==> config.mk <==
export PLATFORM = ihp-sg13g2
export DESIGN_NAME = sha256_w_schedule_streamer
export DESIGN_NICKNAME = d
export VERILOG_FILES = /design/src/rtl/sha256_w_schedule_streamer.sv
export SDC_FILE = /design/constraint.sdc
export NUM_CORES = 2
export LEC_CHECK = 0
export BUFFER_PORTS_ARGS = -buffer_cell sg13g2_buf_2
export CORE_ASPECT_RATIO = 0.5
export CORE_MARGIN = 35
export CORE_UTILIZATION = 35
export CTS_CLUSTER_SIZE = 6
export DETAILED_ROUTE_END_ITERATION = 10
export SLEW_MARGIN = 10
export SYNTH_ARGS = -nofsm -noshare
export SYNTH_HDL_FRONTEND = slang
export SYNTH_SLANG_ARGS = --single-unit
==> constraint.sdc <==
create_clock -name CLK -period 12.95 [get_ports CLK]
set_input_delay 2.59 -clock CLK [delete_from_list [all_inputs] [get_ports CLK]]
set_output_delay 2.59 -clock CLK [all_outputs]
set_load 0.005 [all_outputs]
==> src/rtl/sha256_w_schedule_streamer.sv <==
// SHA-256 message schedule streamer: loads one 512-bit block and emits W0..W63
// one word per accepted handshake, computing W16..W63 on the fly from a 16-word window.
module sha256_w_schedule_streamer (
  input  logic         CLK,
  input  logic         RST,
  input  logic         in_valid,
  output logic         in_ready,
  input  logic [511:0] block_in,
  output logic         w_valid,
  input  logic         w_ready,
  output logic [31:0]  w_out,
  output logic [5:0]   w_idx,
  output logic         w_last,
  output logic         busy,
  output logic         fsm_state
);

  // Handshakes: a transfer happens on a rising edge where valid & ready are both
  // high; valid never depends on ready, and w_out comes straight from registers.
  typedef enum logic {
    IDLE = 1'b0,
    RUN  = 1'b1
  } state_t;

  state_t      state;
  state_t      state_nxt;
  logic [31:0] win [16];
  logic [5:0]  idx;
  logic        accept;
  logic        advance;
  logic        last_hs;
  logic [31:0] wnew;

  function automatic logic [31:0] sig0(input logic [31:0] x);
    sig0 = {x[6:0], x[31:7]} ^ {x[17:0], x[31:18]} ^ (x >> 3);
  endfunction

  function automatic logic [31:0] sig1(input logic [31:0] x);
    sig1 = {x[16:0], x[31:17]} ^ {x[18:0], x[31:19]} ^ (x >> 10);
  endfunction

  // Window slot 0 holds W[t-16] for the word being appended, slot 15 holds W[t-1].
  assign wnew = sig1(win[14]) + win[9] + sig0(win[1]) + win[0];

  always_comb begin
    state_nxt = state;
    in_ready  = 1'b0;
    w_valid   = 1'b0;
    busy      = 1'b0;
    accept    = 1'b0;
    advance   = 1'b0;
    last_hs   = 1'b0;
    case (state)
      IDLE: begin
        in_ready = 1'b1;
        if (in_valid) begin
          accept    = 1'b1;
          state_nxt = RUN;
        end
      end
      RUN: begin
        w_valid = 1'b1;
        busy    = 1'b1;
        if (w_ready) begin
          if (idx == 6'd63) begin
            last_hs   = 1'b1;
            state_nxt = IDLE;
          end else begin
            advance = 1'b1;
          end
        end
      end
      default: state_nxt = IDLE;
    endcase
  end

  assign w_out     = win[0];
  assign w_idx     = idx;
  assign w_last    = w_valid && (idx == 6'd63);
  assign fsm_state = state;

  always_ff @(posedge CLK or posedge RST) begin
    if (RST) begin
      state <= IDLE;
      idx   <= 6'd0;
      for (int i = 0; i < 16; i++) win[i] <= 32'd0;
    end else begin
      state <= state_nxt;
      if (accept) begin
        idx <= 6'd0;
        for (int i = 0; i < 16; i++) win[i] <= block_in[511-32*i -: 32];
      end else if (advance) begin
        // The final handshake leaves the window and index alone; the next block reloads both.
        idx <= idx + 6'd1;
        for (int i = 0; i < 15; i++) win[i] <= win[i+1];
        win[15] <= wnew;
      end
    end
  end

  logic unused_last_hs;
  assign unused_last_hs = last_hs;

endmodule

-- Word level (Yosys, flattened, before mapping)
Index checks and enable logic that the tools add are counted.
- word-level logic and storage cells: 43
- memory bits (read-only): 0
- output and inout port bits: 43
- memories: 0
- bits in latches: 0
- bits in writable memories: 0
- input bits: 516
- bits in registers: 519
- reductions and logical operators: 2
- multiplexer cells: 13
- add/subtract/negate cells: 4
- eq/ne operators: 1
- order comparisons: 0
- divide/modulo/power cells: 0
- shift-type cells: 0
- bitwise logic cells: 5
- multiply operators: 0
- operators with widths (operator ; count):
    512-bit 2-to-1 mux ; 2
    32-bit adder ; 3
    32-bit bitwise XOR ; 2
    32-bit by 22-bit bitwise XOR with 32-bit output ; 1
    32-bit by 29-bit bitwise XOR with 32-bit output ; 1
    6-bit 2-to-1 mux ; 2
    1-bit 2-to-1 mux ; 8
    6-bit by 1-bit adder with 6-bit output (second input constant) ; 1
    6-bit == test (second input constant) ; 1
    1-bit one-hot mux with 2 select lines ; 1
    2-bit nonzero test ; 1
    1-bit logical AND ; 1
    1-bit NOT ; 1

-- Depth between registers and ports, before layout
- word-level depth: 7
- mapped depth: 21
- gate-level depth less buffers: 16

-- Least setup slack after synthesis
No wires, ideal clock.
- kind: input-to-reg
- from: input port w_ready
- to: register win[192] in the netlist's numbering
- required time: 12.822 ns
- stages: 9
- arrival: 3.452 ns
- setup time: 0.128 ns
- setup slack: 9.370 ns
- path through: buf_1 > inv_1 > nor3_1 > buf_1 > buf_1 > buf_1 > and2_1 > a21oi_1 > o21ai_1
- cells in the longest elaborated chain, start to end: 3
- RTL lines (item ; RTL line ; text):
    from (decl) ; 10 ; input logic w_ready,
    1-bit 2-to-1 mux ; 64 ; if (w_ready) begin
    1-bit 2-to-1 mux ; 53 ; case (state)
    2-bit nonzero test (no line) ; -- ;
    to (decl) ; 27 ; logic [31:0] win [16];
Every way passes these cells.
A chain may end at the register's enable or synchronous reset.

-- Worst setup path in the final report
- from: input port in_valid
- to: register win[412] in the netlist's numbering
- cells in the longest elaborated chain, start to end: 3
- RTL lines (item ; RTL line ; text):
    from (decl) ; 6 ; input logic in_valid,
    1-bit 2-to-1 mux * ; 56 ; if (in_valid) begin
    1-bit 2-to-1 mux * ; 53 ;
    512-bit 2-to-1 mux or 2-bit nonzero test (tied branches) ; -- ;
Mark *: on every way between the ends. The rest lies on a longest branch, timed or not.

==> summary.txt <==
Setup path
  • CP Max Fanout: 8
  • Startpoint class of the critical path: primary input
  • Worst setup path startpoint: in_valid
  • Critical Path AT: between 5 and 6 ns
  • Reg2reg start: win[50]
  • Reg2Reg Setup Slack: about 9.2 ns
  • End of the critical path: win[412]
  • Crit Path Class: in -> reg
  • Crit end category: register
  • Worst EP required: 13.15 ns
  • R2r endpoint: win[28]
  • R2R cell count: 16

STA
  • Skew final: 0.0198 ns
  • Setup TNS: 0 ns
  • Final min period: 4.98 ns
  • Max-slew violations: 0
  • Max Freq: approximately 0.2 GHz
  • Final worst path period share: between 30% and 40%
  • RSZ-0062 raised after global routing: false
  • Final hold violations: 0
  • Final WS setup: roughly 8 ns
  • Worst-margin pin slew: 0.423 ns
  • Max-fanout violation count: 1
  • Max-slew headroom: between 80% and 90%
  • Setup violations, final: 0

Finish
  • Most frequent cells in the layout: a21oi_1 (577), o21ai_1 (576), buf_2 (558)
  • Final net count: about 5000
  • ANT cells: 0
  • Syn-to-layout area delta: 18.7%
  • Fin cells: ~4500
  • Most common cell after layout, fill and taps aside: a21oi_1
  • Share of post-route cells with drive strength above 1: 15.0%

Synthesis
  • Multiplexer share of the synthesized area: 0.725%
  • Synth Cell Area: 0.0553 mm2
  • Post-synth top area cell: dfrbpq_1
  • Synth warn: 1
  • Top post-synthesis cells by area: dfrbpq_1 (46%), a21oi_1 (9.5%), o21ai_1 (9.5%), and2_1 (8.4%), nand2_1 (7.2%)
  • Post-synthesis compound-gate area fraction: 20.3%
  • Syn nets: 4314
  • Number of synthesized register bits: about 520
  • Sequential fraction of the synthesis area: 46.0%
  • Top-area cell type share of the netlist area: 46.0%
  • Post-Synthesis Cells: 3798
  • Synth unique cells: 30
  • XOR/XNOR Fraction of Synth Area: ~7.6%
  • Largest family of logic cells by synthesized area: compound AO/OA/AOI/OAI gates
  • Avg Cell Area, Syn: roughly 15 um2
  • Post-synthesis simple-gate area fraction: around a fifth

GRT
  • Total track usage: under 10%
  • Gr ovfl total: 0
  • Pin count of the biggest net entering global routing: 17
  • Antenna violations before repair: 0
  • First-pass GRT wire length: around 250000 um
  • Vias in the first global route: 29100

Clocking
  • Number of CTS-inserted buffers: 104
  • Clk buf depth: 3
  • CTS clk-pin slew, worst paths: 0.02 ns
  • Clock latency at the later pin of the worst-skew pair: ~0.35 ns
  • CTS tree: done
  • Setup bufs post-CTS: 0
  • Post-CTS Hold Buffers: 0
  • CTS resizes: 0
  • Clock root buffer master: buf_16
  • H-tree Lvls: 4
  • Sink Count: 519

Placement
  • Global placer's final weighted congestion: 0.518
  • Pre-CTS setup slack: 7.68 ns
  • Number of port buffers: approximately 560
  • Post-DP HPWL: about 150000 um
  • DP Cell Count: 4379

Die
  • Die footprint: 0.222 mm2
  • Initial Util: 35.7%
  • Chip height: 351 um
  • # IOs: 559
  • # rows: 73
  • Die W: 632 um
  • Tap Cells: 0
  • Core area: between 0.15 and 0.2 mm2

Detailed routing
  • DRC viols: 0
  • WL/cell: 39.6 um
  • Vias per cell: 6.64
  • Metal2 Routed Length: 103000 um
  • Wire length on Metal3: approximately 65000 um
  • Via count: about 30000
  • Post-route ant nets: 0
  • First-pass iteration count of the detailed router: 5
  • Post-Route WL: 178000 um
  • Max Used Layer: Metal5
  • First DRT Iteration DRCs: 2151
  • Metal4 WL: 10300 um

Run status
  • Violated checks: max-fanout violations
  • Status: complete, but fails checks

Hold path
  • Hold Path Class: reg -> reg
  • HP Start: win[71]

Flow run
  • MaxCap Viol Count: 0
-- final cells by class --
class | count | area (um2)
Clock buffer | 114 | 5150
Fill cell | 9517 | 89400
Inverter | 35 | 191
Multi-Input combinational cell | 2839 | 26700
Sequential cell | 519 | 25400
Timing Repair Buffer | 986 | 8170
-- logic make-up (layout without fill, tap and decap cells) --
family | after synthesis | after routing
DFF | 519 | 519
buffers and inverters | 440 | 1135
xor gates and xnor gates | 291 | 291
muxes | 21 | 21
AOI/OAI and AO/OA | 1216 | 1216
and+or+nand+nor | 1311 | 1311
-- worst min path at each step --
stage | cells after the start | slack, ns | endpoint
after floorplan | 2 | 0.29 | win[28]
after global placement | 2 | 0.31 | w_idx[5]
after detailed placement | 2 | 0.32 | w_idx[4]
after CTS | 2 | 0.32 | win[199]
after global routing | 2 | 0.34 | win[84]
final | 2 | 0.33 | win[71]
-- metal layers --
| metal | track usage [%] | vias up |
|---|---|---|
| Metal1 | - | 14400 |
| Metal2 | 27.9 | 14200 |
| Metal5 | 0 | - |
| Metal4 | 0.319 | 19 |
| Metal3 | 13.1 | 1214 |
-- cell usage after synthesis --
cell type	number
a21oi_1	577
o21ai_1	576
nand2_1	549
dfrbpq_1	519
and2_1	513
buf_1	397
xnor2_1	235
nor2_1	113
xor2_1	56
inv_1	35
a22oi_1	26
a21o_1	25
nand3_1	25
nor3_1	23
mux2_1	20
or2_1	20
nand2b_1	17
nor2b_1	13
a221oi_1	12
nor4_1	10
and3_1	8
buf_2	6
nand4_1	6
nand3b_1	4
and4_1	3
or3_1	3
or4_1	3
buf_8	2
mux4_1	1
nor3_2	1
-- sequential cells by signal, summed over array words and instances (netlist names) --
register / cells
w_idx: 6
fsm_state: 1
win: 480
w_out: 32
-- critical path, cell delays in order --
cell     delay, ns
buf_2         0.06
inv_1         0.04
nor2_1        0.30
buf_1         0.26
buf_1         0.25
buf_1         0.20
buf_1         0.17
buf_1         0.20
buf_1         0.20
buf_1         0.22
buf_1         0.21
buf_1         0.17
buf_1         0.16
nand2_1       0.08
o21ai_1       0.05
-- per-stage QoR --
| step | utilization [%] | instance area [um2] | hold slack (ns) |
|---|---|---|---|
| finish | 42.3 | 65600 | 0.330 |
| global route | 42.3 | 65600 | 0.345 |
| CTS | 42.3 | 65600 | 0.319 |
| detailed placement | 39.0 | 60500 | 0.321 |
| global placement | 39.0 | 60500 | 0.311 |
| floorplan | - | 55300 | 0.294 |
Power is not shown: default switching activity piles up to over one toggle a cycle in this logic, so the estimate is an artifact.
